--- config.mk ---
export PLATFORM = asap7
export DESIGN_NAME = pooling_window_buffer
export DESIGN_NICKNAME = d
export VERILOG_FILES = /design/src/rtl/pooling_window_buffer_pkg.sv /design/src/rtl/pooling_window_buffer_line.sv /design/src/rtl/pooling_window_buffer.sv
export SDC_FILE = /design/constraint.sdc
export NUM_CORES = 1
export LEC_CHECK = 0
export BUFFER_PORTS_ARGS = -buffer_cell BUFx2_ASAP7_75t_R
export CAP_MARGIN = 20
export CORE_MARGIN = 2.5
export CORE_UTILIZATION = 61
export CORNER = BC
export CTS_BUF_LIST = BUFx8_ASAP7_75t_R
export CTS_CLUSTER_SIZE = 16
export DETAILED_ROUTE_END_ITERATION = 8
export PLACE_DENSITY = 0.92
export RECOVER_POWER = 100
export SLEW_MARGIN = 20
export SYNTH_ARGS = -nofsm -noshare
export SYNTH_HDL_FRONTEND = slang
export SYNTH_HIERARCHICAL = 1
export SYNTH_MINIMUM_KEEP_SIZE = 0
export SYNTH_SLANG_ARGS = --single-unit
export TNS_END_PERCENT = 100
--- constraint.sdc ---
# times in ps, capacitances in fF
create_clock -name clk -period 250 [get_ports clk]
set_clock_uncertainty 20 [all_clocks]
set_input_delay 12.5 -clock clk [delete_from_list [all_inputs] [get_ports clk]]
set_output_delay 12.5 -clock clk [all_outputs]
set_load 5 [all_outputs]
--- src/rtl/pooling_window_buffer_pkg.sv ---
`default_nettype none
// ============================================================================
// pooling_window_buffer_pkg : shared window layout constants and row-phase FSM type
// Revision: 1.0
// ============================================================================
package pooling_window_buffer_pkg;

  localparam int c_WIN_SIZE = 4;
  localparam int c_WIN_TL   = 0;
  localparam int c_WIN_TR   = 1;
  localparam int c_WIN_BL   = 2;
  localparam int c_WIN_BR   = 3;

  typedef enum logic [0:0] {
    TOP_ROW    = 1'b0,
    BOTTOM_ROW = 1'b1
  } row_state_e;

endpackage
`default_nettype wire

--- src/rtl/pooling_window_buffer_line.sv ---
`default_nettype none
// ============================================================================
// pooling_line_buffer : one-row store, one synchronous write, two async reads
// Revision: 1.0
// ============================================================================
module pooling_line_buffer #(
  parameter int I_WIDTH = 8,
  parameter int DEPTH   = 4,
  parameter int AW      = (DEPTH > 1) ? $clog2(DEPTH) : 1
) (
  input  logic               clk,
  input  logic               i_we,
  input  logic [AW-1:0]      i_waddr,
  input  logic [I_WIDTH-1:0] i_wdata,
  input  logic [AW-1:0]      i_raddr0,
  output logic [I_WIDTH-1:0] o_rdata0,
  input  logic [AW-1:0]      i_raddr1,
  output logic [I_WIDTH-1:0] o_rdata1
);

  logic [I_WIDTH-1:0] r_mem [DEPTH];

  // Every location is written in the top row before the bottom row reads it.
  always_ff @(posedge clk) begin
    if (i_we) begin
      r_mem[i_waddr] <= i_wdata;
    end
  end

  assign o_rdata0 = r_mem[i_raddr0];
  assign o_rdata1 = r_mem[i_raddr1];

endmodule
`default_nettype wire

--- src/rtl/pooling_window_buffer.sv ---
`default_nettype none
// ============================================================================
// pooling_window_buffer : groups a raster stream into non-overlapping 2x2 windows
// Revision: 1.0
// ============================================================================
module pooling_window_buffer
  import pooling_window_buffer_pkg::*;
#(
  parameter int I_WIDTH    = 8,
  parameter int IMG_WIDTH  = 4,
  parameter int IMG_HEIGHT = 4
) (
  input  logic                          clk,
  input  logic                          rst,
  input  logic [I_WIDTH-1:0]            input_data,
  input  logic                          input_valid,
  output logic [c_WIN_SIZE*I_WIDTH-1:0] output_data,
  output logic                          output_valid,
  output logic                          frame_done
);

  localparam int c_CW = $clog2(IMG_WIDTH);
  localparam int c_RW = $clog2(IMG_HEIGHT);
  localparam logic [c_CW-1:0] c_LAST_COL = c_CW'(IMG_WIDTH - 1);
  localparam logic [c_RW-1:0] c_LAST_ROW = c_RW'(IMG_HEIGHT - 1);

  if ((IMG_WIDTH < 2) || ((IMG_WIDTH % 2) != 0)) begin : g_bad_width
    $error("pooling_window_buffer: IMG_WIDTH must be even and >= 2");
  end
  if ((IMG_HEIGHT < 2) || ((IMG_HEIGHT % 2) != 0)) begin : g_bad_height
    $error("pooling_window_buffer: IMG_HEIGHT must be even and >= 2");
  end

  row_state_e                    r_state;
  logic [c_CW-1:0]               r_col;
  logic [c_RW-1:0]               r_row;
  logic [I_WIDTH-1:0]            r_bl;
  logic [c_WIN_SIZE*I_WIDTH-1:0] r_out_data;
  logic                          r_out_valid;
  logic                          r_frame_done;

  logic                          w_last_col;
  logic                          w_last_row;
  logic                          w_lb_we;
  logic [c_CW-1:0]               w_raddr_left;
  logic [I_WIDTH-1:0]            w_line_left;
  logic [I_WIDTH-1:0]            w_line_right;

  assign w_last_col   = (r_col == c_LAST_COL);
  assign w_last_row   = (r_row == c_LAST_ROW);
  assign w_lb_we      = input_valid && (r_state == TOP_ROW);
  // Left partner of an odd column is the same index with bit 0 cleared.
  assign w_raddr_left = r_col & ~c_CW'(1);

  pooling_line_buffer #(
    .I_WIDTH (I_WIDTH),
    .DEPTH   (IMG_WIDTH),
    .AW      (c_CW)
  ) u_line (
    .clk      (clk),
    .i_we     (w_lb_we),
    .i_waddr  (r_col),
    .i_wdata  (input_data),
    .i_raddr0 (w_raddr_left),
    .o_rdata0 (w_line_left),
    .i_raddr1 (r_col),
    .o_rdata1 (w_line_right)
  );

  always_ff @(posedge clk or posedge rst) begin
    if (rst) begin
      r_state      <= TOP_ROW;
      r_col        <= '0;
      r_row        <= '0;
      r_bl         <= '0;
      r_out_data   <= '0;
      r_out_valid  <= 1'b0;
      r_frame_done <= 1'b0;
    end else begin
      r_out_valid  <= 1'b0;
      r_frame_done <= 1'b0;
      if (input_valid) begin
        if (w_last_col) begin
          r_col <= '0;
          r_row <= w_last_row ? '0 : r_row + c_RW'(1);
        end else begin
          r_col <= r_col + c_CW'(1);
        end

        case (r_state)
          TOP_ROW: begin
            if (w_last_col) begin
              r_state <= BOTTOM_ROW;
            end
          end
          BOTTOM_ROW: begin
            if (!r_col[0]) begin
              r_bl <= input_data;
            end else begin
              r_out_data[I_WIDTH*c_WIN_TL +: I_WIDTH] <= w_line_left;
              r_out_data[I_WIDTH*c_WIN_TR +: I_WIDTH] <= w_line_right;
              r_out_data[I_WIDTH*c_WIN_BL +: I_WIDTH] <= r_bl;
              r_out_data[I_WIDTH*c_WIN_BR +: I_WIDTH] <= input_data;
              r_out_valid  <= 1'b1;
              r_frame_done <= w_last_col && w_last_row;
            end
            if (w_last_col) begin
              r_state <= TOP_ROW;
            end
          end
          default: r_state <= TOP_ROW;
        endcase
      end
    end
  end

  assign output_data  = r_out_data;
  assign output_valid = r_out_valid;
  assign frame_done   = r_frame_done;

endmodule
`default_nettype wire

==> results of run 1 <==
-- worst paths after layout --
kind	slack, ps	to	cells after the start	from
min in group asynchronous	22	output_data[31]$_DFFE_PP0P_	5	rst
hold reg to reg	19	output_data[17]$_DFFE_PP0P_	1	output_data[17]$_DFFE_PP0P_
hold / removal	0.4	u_line/r_mem[3][0]$_DFFE_PP_	4	input_data[0]
setup / recovery	17	u_line/r_mem[3][4]$_DFFE_PP_	7	r_col[1]$_DFFE_PP0P_
setup reg to reg	17	u_line/r_mem[3][4]$_DFFE_PP_	7	r_col[1]$_DFFE_PP0P_
max in group asynchronous	157	output_data[21]$_DFFE_PP0P_	5	rst
-- layout make-up --
class                   count  area (um^2)  area share
clock buffers              11         1.92      0.0287
clock inverters             5        0.379     0.00565
inverters                  85         3.85      0.0574
multi-input cells         242         23.9       0.356
flip-flops and latches     79         27.1       0.405
well taps                  70         2.04      0.0304
tie cells                  48         2.10      0.0313
repair buffers             76         5.73      0.0854
-- logic make-up after synthesis --
family                    count (synthesis)  synth area share
AOI/OAI and AO/OA                       121             0.209
xor gates and xnor gates                  4            0.0110
buffers and inverters                   117             0.120
and+or+nand+nor                         117             0.191
other                                     2           0.00151
DFF                                      79             0.467
-- per-layer routing --
| metal | track usage | part of all wire |
|---|---|---|
| M5 | 0.0258 | 0.041 |
| M4 | 0.0167 | 0.12 |
| M3 | 0.153 | 0.53 |
| M6 | 0 | 0 |
| M7 | 0 | 0 |
| M2 | 0.152 | 0.32 |
-- through the flow --
| stage | setup slack, ps | hold slack, ps | total power [mW] |
|---|---|---|---|
| after floorplan | 15.4 | -3.92 | 2.32 |
| after global placement | 47.2 | 17.5 | 2.49 |
| after detailed placement | 44.2 | 17.5 | 2.52 |
| after CTS | 40.0 | 0.124 | 2.91 |
| after global routing | 17.5 | 0.537 | 3.00 |
| final | 17.3 | 0.394 | 2.91 |
-- critical path, delay by kind of cell (launching register included) --
family | cells | cell delay [ps]
AO/OA/AOI/OAI | 1 | 18
buffers and inverters | 4 | 92
flip-flops | 1 | 46
AND/OR/NAND/NOR | 2 | 36
-- state kept, by name, indices dropped and copies added, names as in the netlist --
signal        count
output_data      32
frame_done        1
output_valid      1
r_bl              8
r_row             2
u_line/r_mem     32
r_state           1
r_col             2
-- cells in the final DEF (no fill, tap or decap), types with 2 or more instances in the layout --
master	count
AND2x2	2
AND3x1	2
AND4x1	24
AO21x1	47
AO21x2	2
AOI21x1	16
BUFx2	71
BUFx3	3
BUFx6f	2
BUFx8	11
DFFASRHQNx1	47
DFFHQNx1	32
INVx1	82
INVx2	3
INVx3	2
INVx4	2
NAND2x1	16
NOR2x1	26
OA211x2	16
OA21x2	40
OR3x1	13
OR4x1	33
TIEHIx1	47
XNOR2x2	2
XOR2x2	2
-- power by group --
group | internal (mW) | switching, mW | leakage, nW
Combinational | 0.651 | 0.832 | 21.3
Sequential | 0.884 | 0.157 | 10.6
Clock | 0.208 | 0.178 | 1.94
-- repair_timing --
action                                 4_1_cts  5_1_grt
endpoints found under the hold margin      101        0
hold buffers                                21        0
setup buffers                                0        0
==> impl_metrics.ini, run 1 <==
[clocking]
clock_latency_ps = 41
cts_max_level = 3
cts_buffers = 9
cts_tree = done
clockBufferDepth = 2
cts_root_buf = BUFx8
cts_sinks = 79
clk_pin_slew_ps = 13
cts_resized = 0

[routing]
viasPerCell = 7.01
vias = 4317
drc_errors = 0
avgRoutedWirePerCell_um = 2.08
wl_m4_um = 148
wl_m2_um = 405
initialDrtViolationCount = 200
m3_length_um = 675
ant_nets = 0
drt-pass1-iter-count = 4
finalWirelength_um = 1280

[sta]
hold_viol_final = 0
rsz0062_at_grt = no
slew_headroom = 0.513
period_needed_ps = 233
finalMaxSlewViolations = 0
worstMarginPinSlew_ps = 156
setup_tns_ps = 0
clock.fmax_mhz = 4300
setup_viol = 0
period_share = 0.931

[synthesis]
synth_cells = 440
synth_area_leaders = DFFASRHQNx1 31%, DFFHQNx1 16%, AO21x1 7.1%
yosys.area.top_type = DFFASRHQNx1
netlist_top_cells_count = 82 x INVx1, 47 x AO21x1, 47 x DFFASRHQNx1
syn_area_um2 = 58.1
avgSynthCellArea_um2 = 0.132
yosysSeqAreaShare = 0.467
post_synth_num_cell_types = 26
synth-seq-cells = 79
synth_most_common_cell = INVx1
synth_top_area_share = 0.307
synth-warning-count = 33
ys_async_sr_fraction = 0.595
ys.flop_type = DFFASRHQNx1

[setup_path]
cpMostUsedCell = BUFx2
slowest_stage = DFFASRHQNx1
worstPathCellList = INVx1 > BUFx6f > AND3x1 > BUFx2 > NOR2x1 > AO21x1 > BUFx2
cp_data_arrival_time_ps = 250
max_stage_delay_ps = 46
start_kind = flip-flop
critical_path_class = reg2reg
required_ps = 267
endpoint_kind = flip-flop
critPathMaxFanout = 51

[status]
status = complete, no violations

[power_and_ir_drop]
pwr_density_cell_mw_per_mm2 = 43400
p_leak_nw = 33.8
vdd_ir_drop_max_mv = 12.8

[global_route]
gr-total-overflow = 0
grt_max_degree = 52
grt_pass1_wl_um = 2010
grt_util_all_layers = 0.0721
grt_pass1_vias = 3915

[cells_and_area]
layout.nets = 552
syn_to_final_growth_pct = 15.4
insertedDiodeCount = 0
final_area_um2 = 67.1
drive_above_1_share = 0.293
fill_cells = 442
fin_cells = 616
final_util = 0.730

[placed_design]
routabilityCongestion = 0.555
dp.cells = 579
dp_hpwl_um = 872
post_dp_cell_area_um2 = 63.3
io_buffers = 44

[floorplanning]
std_cell_rows = 35
die_w_um = 14.8
dieArea_um2 = 218
die_y_um = 14.8
start_util = 0.633
core-area_um2 = 91.9
boundaryPins = 45

[flow_run]
cap_violations = 0

[min_path]
holdCritPathClass = in2reg
Note: power is estimated with default switching activity, not from simulation.
==> run 2: changes to the inputs <==
--- a/config.mk
+++ b/config.mk
@@ -8,12 +8,12 @@
 export BUFFER_PORTS_ARGS = -buffer_cell BUFx2_ASAP7_75t_R
 export CAP_MARGIN = 20
 export CORE_MARGIN = 2.5
-export CORE_UTILIZATION = 61
+export CORE_UTILIZATION = 65
 export CORNER = BC
 export CTS_BUF_LIST = BUFx8_ASAP7_75t_R
 export CTS_CLUSTER_SIZE = 16
 export DETAILED_ROUTE_END_ITERATION = 8
-export PLACE_DENSITY = 0.92
+export PLACE_DENSITY = 0.95
 export RECOVER_POWER = 100
 export SLEW_MARGIN = 20
 export SYNTH_ARGS = -nofsm -noshare
==> constraint.sdc (replaced) <==
# times in ps, capacitances in fF
create_clock -name clk -period 285 [get_ports clk]
set_clock_uncertainty 20 [all_clocks]
set_input_delay 14.25 -clock clk [delete_from_list [all_inputs] [get_ports clk]]
set_output_delay 14.25 -clock clk [all_outputs]
set_load 5 [all_outputs]
==> run 2 against run 1 <==
  * Flip-flop and latch count unchanged
  * Non-clock buffer count decreased by 4
  * Total power decreased by 13%
  * Cell area decreased by 0.70%
  * Core utilization increased by 4.2 points
  * Global-route usage decreased by 0.35 points
  * Critical path type unchanged
  * Critical endpoint is now u_line/r_mem[3][0]$_DFFE_PP_
==> impl_metrics.ini, run 2 (synthesis gave the netlist of run 1 again) <==
[cells_and_area]
final_common_cell = INVx1
syn_to_final_growth_pct = 14.6
seq_area_um2 = 27.1
fill_cells = 379
layout_common_cells = 83 x INVx1, 67 x BUFx2, 47 x AO21x1, 47 x DFFASRHQNx1, 47 x TIEHIx1
insertedDiodeCount = 0
drive_above_1_share = 0.285
final_area_um2 = 66.6
layout.nets = 548
multiInputGateArea_um2 = 23.9

[sta]
period_needed_ps = 261
period_share = 0.917
hold_viol_final = 0
setup_viol = 0
finalMaxSlewViolations = 0
fin_hold_ws_ps = 0.954
worst_slack_ps = 23.6
setup_tns_ps = 0
clock.fmax_mhz = 3830
worstMarginPinSlew_ps = 152
slew_headroom = 0.526
rsz0062_at_grt = no

[power_and_ir_drop]
swShare = 0.398
p_leak_nw = 33.4
p_int_mw = 1.52
clkPwrFrac = 0.129
p_switching_mw = 1.01
combPwrFrac = 0.509
vdd_ir_drop_max_mv = 11.0
p_seq_frac = 0.362
pwr_density_cell_mw_per_mm2 = 38000

[setup_path]
crit_start = r_col[1]$_DFFE_PP0P_
cp_data_arrival_time_ps = 277
rr_worst_depth = 6
critPathMaxFanout = 39
worstReg2RegEnd = u_line/r_mem[3][0]$_DFFE_PP_
rr_startpoint = r_col[1]$_DFFE_PP0P_
critical_path_class = reg2reg
endpoint_kind = flip-flop
r2r_slack_ps = 24
required_ps = 300
start_kind = flip-flop

[clocking]
clock_latency_ps = 41
cts_resized = 0
cts_hold_buf = 20
clockBufferDepth = 2
cts_max_level = 3
clk_pin_slew_ps = 12
postCtsSetupBuffers = 0
cts_sinks = 79
cts_tree = done
cts_root_buf = BUFx8
cts_buffers = 9

[placed_design]
place_ws_ps = 55.4
io_buffers = 44
post_dp_cell_area_um2 = 63.0
dp_hpwl_um = 862
routabilityCongestion = 0.564

[routing]
vias = 4328
initialDrtViolationCount = 115
finalWirelength_um = 1200
drc_errors = 0
drt-pass1-iter-count = 4
viasPerCell = 7.11
avgRoutedWirePerCell_um = 1.97
ant_nets = 0

[min_path]
holdCritPathClass = in2reg
hold-path-endpoint = u_line/r_mem[2][4]$_DFFE_PP_
min_path_cells = 4
min-delay-start = input_data[4]

[global_route]
grt_pass1_wl_um = 1900
grtUsagem3 = 0.136
grt_max_degree = 48
grt_util_all_layers = 0.0686
m2_usage = 0.148
grt_busiest_layer = M2
grt.m4_usage = 0.0204
gr-total-overflow = 0
grt_pass1_vias = 3788

[floorplanning]
core-area_um2 = 86.3
die_w_um = 14.5
dieArea_um2 = 209
boundaryPins = 45
std_cell_rows = 34
die_y_um = 14.5
start_util = 0.674

[status]
status = complete, no violations

[flow_run]
cap_violations = 0
==> run 2: changes by cell type in the layout (fill, tap and decap cells not counted), sizes merged <==
| cell | delta |
|---|---|
| INV | -1 |
| BUF | -4 |
==> run 2: power groups by stage <==
stage	sequential [mW]	clock (mW)	combinational [mW]
final	0.916	0.327	1.29
after CTS	0.916	0.326	1.29
after floorplan	0.906	0	1.13
after detailed placement	0.928	0	1.27
after global routing	0.926	0.340	1.34
after global placement	0.921	0	1.25
==> run 2: cell type report <==
class / instances / area share
tap: 68 / 0.0298
inverter: 85 / 0.0578
multi-input combinational: 242 / 0.359
clock inverter: 4 / 0.00394
timing repair buffer: 72 / 0.0817
clock buffer: 11 / 0.0289
tie: 48 / 0.0315
sequential: 79 / 0.408
==> run 2: worst max path at each step <==
stage	end	slack, ps	depth (start not counted)
2_1_floorplan	output_data[10]$_DFFE_PP0P_	50	9
3_3_place_gp	u_line/r_mem[3][5]$_DFFE_PP_	59	5
3_5_place_dp	u_line/r_mem[3][5]$_DFFE_PP_	55	5
4_1_cts	u_line/r_mem[3][0]$_DFFE_PP_	47	6
5_1_grt	u_line/r_mem[3][0]$_DFFE_PP_	22	6
6_report	u_line/r_mem[3][0]$_DFFE_PP_	24	6
==> run 2: per-layer routing <==
layer,wire (um),part of all wire
M2,394,0.33
M7,0,0
M4,148,0.12
M6,0,0
M5,64,0.053
M3,591,0.49
==> run 2: per-stage QoR <==
stage / utilization / cells / total power [mW]
global placement: 0.731 / 574 / 2.17
finish: 0.772 / 609 / 2.53
global route: 0.772 / 609 / 2.60
detailed placement: 0.731 / 574 / 2.20
CTS: 0.773 / 609 / 2.53
floorplan: - / 486 / 2.04
==> run 2: worst max-delay path, cell delays in order (launching register included) <==
cell	delay, ps
DFFASRHQNx1	46
INVx1	38
BUFx6f	33
AND3x1	61
NOR2x1	15
AO21x1	18
BUFx2	14
==> run 3: changes to the inputs <==
--- a/config.mk
+++ b/config.mk
@@ -7,8 +7,10 @@
 export LEC_CHECK = 0
 export BUFFER_PORTS_ARGS = -buffer_cell BUFx2_ASAP7_75t_R
 export CAP_MARGIN = 20
+export CELL_PAD_IN_SITES_DETAIL_PLACEMENT = 2
+export CELL_PAD_IN_SITES_GLOBAL_PLACEMENT = 2
 export CORE_MARGIN = 2.5
-export CORE_UTILIZATION = 65
+export CORE_UTILIZATION = 45
 export CORNER = BC
 export CTS_BUF_LIST = BUFx8_ASAP7_75t_R
 export CTS_CLUSTER_SIZE = 16
@@ -18,7 +20,5 @@
 export SLEW_MARGIN = 20
 export SYNTH_ARGS = -nofsm -noshare
 export SYNTH_HDL_FRONTEND = slang
-export SYNTH_HIERARCHICAL = 1
-export SYNTH_MINIMUM_KEEP_SIZE = 0
 export SYNTH_SLANG_ARGS = --single-unit
 export TNS_END_PERCENT = 100
==> run 3 against run 2 <==
  * Critical path depth shrank 2
  * Total power shrank 4.9%
  * Synthesized cell count shrank 15%
  * Worst setup slack gained 18 ps
  * Synthesized area shrank 4.6%
  * Die area grew 24%
  * Largest power group unchanged
  * Highest routed layer unchanged
==> impl_metrics.ini, run 3 <==
[status]
status = complete, no violations

[sta]
worst_slack_ps = 41.5
hold_viol_final = 0
clock.fmax_mhz = 4110
period_share = 0.854
rsz0062_at_grt = no
period_needed_ps = 243
finalMaxSlewViolations = 0
setup_viol = 0
slew_headroom = 0.496
worstMarginPinSlew_ps = 161
setup_tns_ps = 0

[synthesis]
post_synth_num_cell_types = 34
synth_area_leaders = DFFASRHQNx1 32%, DFFHQNx1 17%, OA21x2 13%
avgSynthCellArea_um2 = 0.148
ys_async_sr_fraction = 0.595
synth_most_common_cell = OA21x2
syn_area_um2 = 55.4
synth_top_area_share = 0.321
synth_cells = 375
ys.flop_type = DFFASRHQNx1
yosysSeqAreaShare = 0.490
synth-warning-count = 3
yosys.area.top_type = DFFASRHQNx1
synth-seq-cells = 79
netlist_top_cells_count = 70 x OA21x2, 68 x INVx1, 47 x DFFASRHQNx1

[placed_design]
io_buffers = 44
routabilityCongestion = 0.537
dp.cells = 524
place_ws_ps = 68.2
dp_hpwl_um = 911

[cells_and_area]
final_common_cell = INVx1
layout.nets = 486
fin_cells = 560
syn_to_final_growth_pct = 16.2
fill_cells = 783
insertedDiodeCount = 0
drive_above_1_share = 0.398
layout_common_cells = 73 x INVx1, 70 x OA21x2, 66 x BUFx2
final_util = 0.542

[global_route]
m2_usage = 0.131
grt_busiest_layer = M3
grt_pass1_wl_um = 2180
grt_util_all_layers = 0.0649
grt.m4_usage = 0.0223
grtUsagem3 = 0.144
gr-total-overflow = 0
grt_pass1_vias = 3859
grt_max_degree = 49

[min_path]
holdCritPathClass = in2reg
min-delay-start = input_data[1]

[clocking]
postCtsSetupBuffers = 0
clk_pin_slew_ps = 13
clock_latency_ps = 40
cts_tree = done
cts_max_level = 3
clockBufferDepth = 2
cts_sinks = 79
cts_buffers = 9
cts_root_buf = BUFx8

[setup_path]
endpoint_kind = flip-flop
crit_cells = 4
cp_data_arrival_time_ps = 250
worstReg2RegEnd = r_bl[0]$_DFFE_PP0P_
r2r_slack_ps = 42
worstPathBufferInverterCount = 1
start_kind = flip-flop
slowest_stage = DFFASRHQNx1
rr_startpoint = r_col[0]$_DFFE_PP0P_
rr_worst_depth = 4
crit_end = r_bl[0]$_DFFE_PP0P_
required_ps = 291
crit_start = r_col[0]$_DFFE_PP0P_
worstPathCellList = NAND2x1 > BUFx2 > OR3x1 > OA21x2
crit_family = flip-flops
critical_path_class = reg2reg
max_stage_delay_ps = 72
critPathMaxFanout = 16

[floorplanning]
die_w_um = 16.1
start_util = 0.466
dieArea_um2 = 259
die_y_um = 16.1
std_cell_rows = 40
boundaryPins = 45
core-area_um2 = 119

[routing]
finalWirelength_um = 1400
vias = 3870
m3_length_um = 735
wl_m2_um = 511
drt-pass1-iter-count = 2
viasPerCell = 6.91
ant_nets = 0
avgRoutedWirePerCell_um = 2.50
wl_m4_um = 123
drc_errors = 0
initialDrtViolationCount = 48

[power_and_ir_drop]
vdd_ir_drop_max_mv = 13.2
p_leak_nw = 30.6
pwr_density_cell_mw_per_mm2 = 37300

[flow_run]
cap_violations = 0
run 3: cell types whose count changed after synthesis, moves of 16 or more:
cell	change
AND4x1	-22
AO21x1	-39
NOR2x1	-23
OA211x2	-16
OA21x2	+30
OA31x2	+16
run 3: layout make-up:
cell class / count / area, um^2 / share of cell area
multi-input cells: 193 / 22.0 / 0.341
flip-flops and latches: 79 / 27.1 / 0.421
tie cells: 47 / 2.06 / 0.0319
inverters: 72 / 3.27 / 0.0507
clock inverters: 5 / 0.233 / 0.00362
repair buffers: 73 / 5.48 / 0.0851
clock buffers: 11 / 1.92 / 0.0299
well taps: 80 / 2.33 / 0.0362
run 3: cells by family (layout without fill, tap and decap cells):
kind of cell | after synthesis | count (layout) | synth area share
simple gates | 72 | 72 | 0.131
buf+inv | 102 | 161 | 0.111
other cells | 1 | 47 | 0.000789
compound gates | 117 | 117 | 0.255
xor+xnor | 4 | 4 | 0.0116
flops | 79 | 79 | 0.490
run 3: worst min path at each step:
stage | end | cells after the start
after floorplan | u_line.r_mem[0][0]$_DFFE_PP_ | 1
after global placement | output_data[20]$_DFFE_PP0P_ | 3
after detailed placement | output_data[17]$_DFFE_PP0P_ | 3
after CTS | output_data[17]$_DFFE_PP0P_ | 5
after global routing | u_line.r_mem[0][1]$_DFFE_PP_ | 4
final | u_line.r_mem[0][1]$_DFFE_PP_ | 4
run 3: timing repair:
item	in CTS	in global routing
endpoints found under the setup margin	0	0
gates resized for setup	0	0
hold buffers	20	0
endpoints found under the hold margin	96	0
run 3: worst min-delay path: cells and delay by family:
kind / cells / cell delay (ps)
buffers and inverters: 3 / 44
AO/OA/AOI/OAI: 1 / 16
run 3: stage by stage:
step	total power, mW	hold slack [ps]	area, um^2
after global placement	2.05	18.6	61.0
final	2.41	2.11	64.4
after global routing	2.48	1.90	64.4
after detailed placement	2.09	19.3	61.0
after CTS	2.42	0.613	64.6
after floorplan	1.91	-0.177	57.5
run 3: report_power, final:
| part | internal (mW) | switching (mW) | leakage (nW) |
|---|---|---|---|
| Clock | 0.178 | 0.144 | 1.77 |
| Sequential | 0.769 | 0.127 | 10.3 |
| Combinational | 0.533 | 0.655 | 18.5 |
| Total | 1.48 | 0.925 | 30.6 |
run 3: layer usage:
| metal | share of wire | vias to the layer above |
|---|---|---|
| M7 | 0 | - |
| M6 | 0 | 0 |
| M5 | 0.022 | 0 |
| M4 | 0.088 | 40 |
| M3 | 0.52 | 207 |
| M2 | 0.36 | 2201 |
| M1 | - | 1422 |
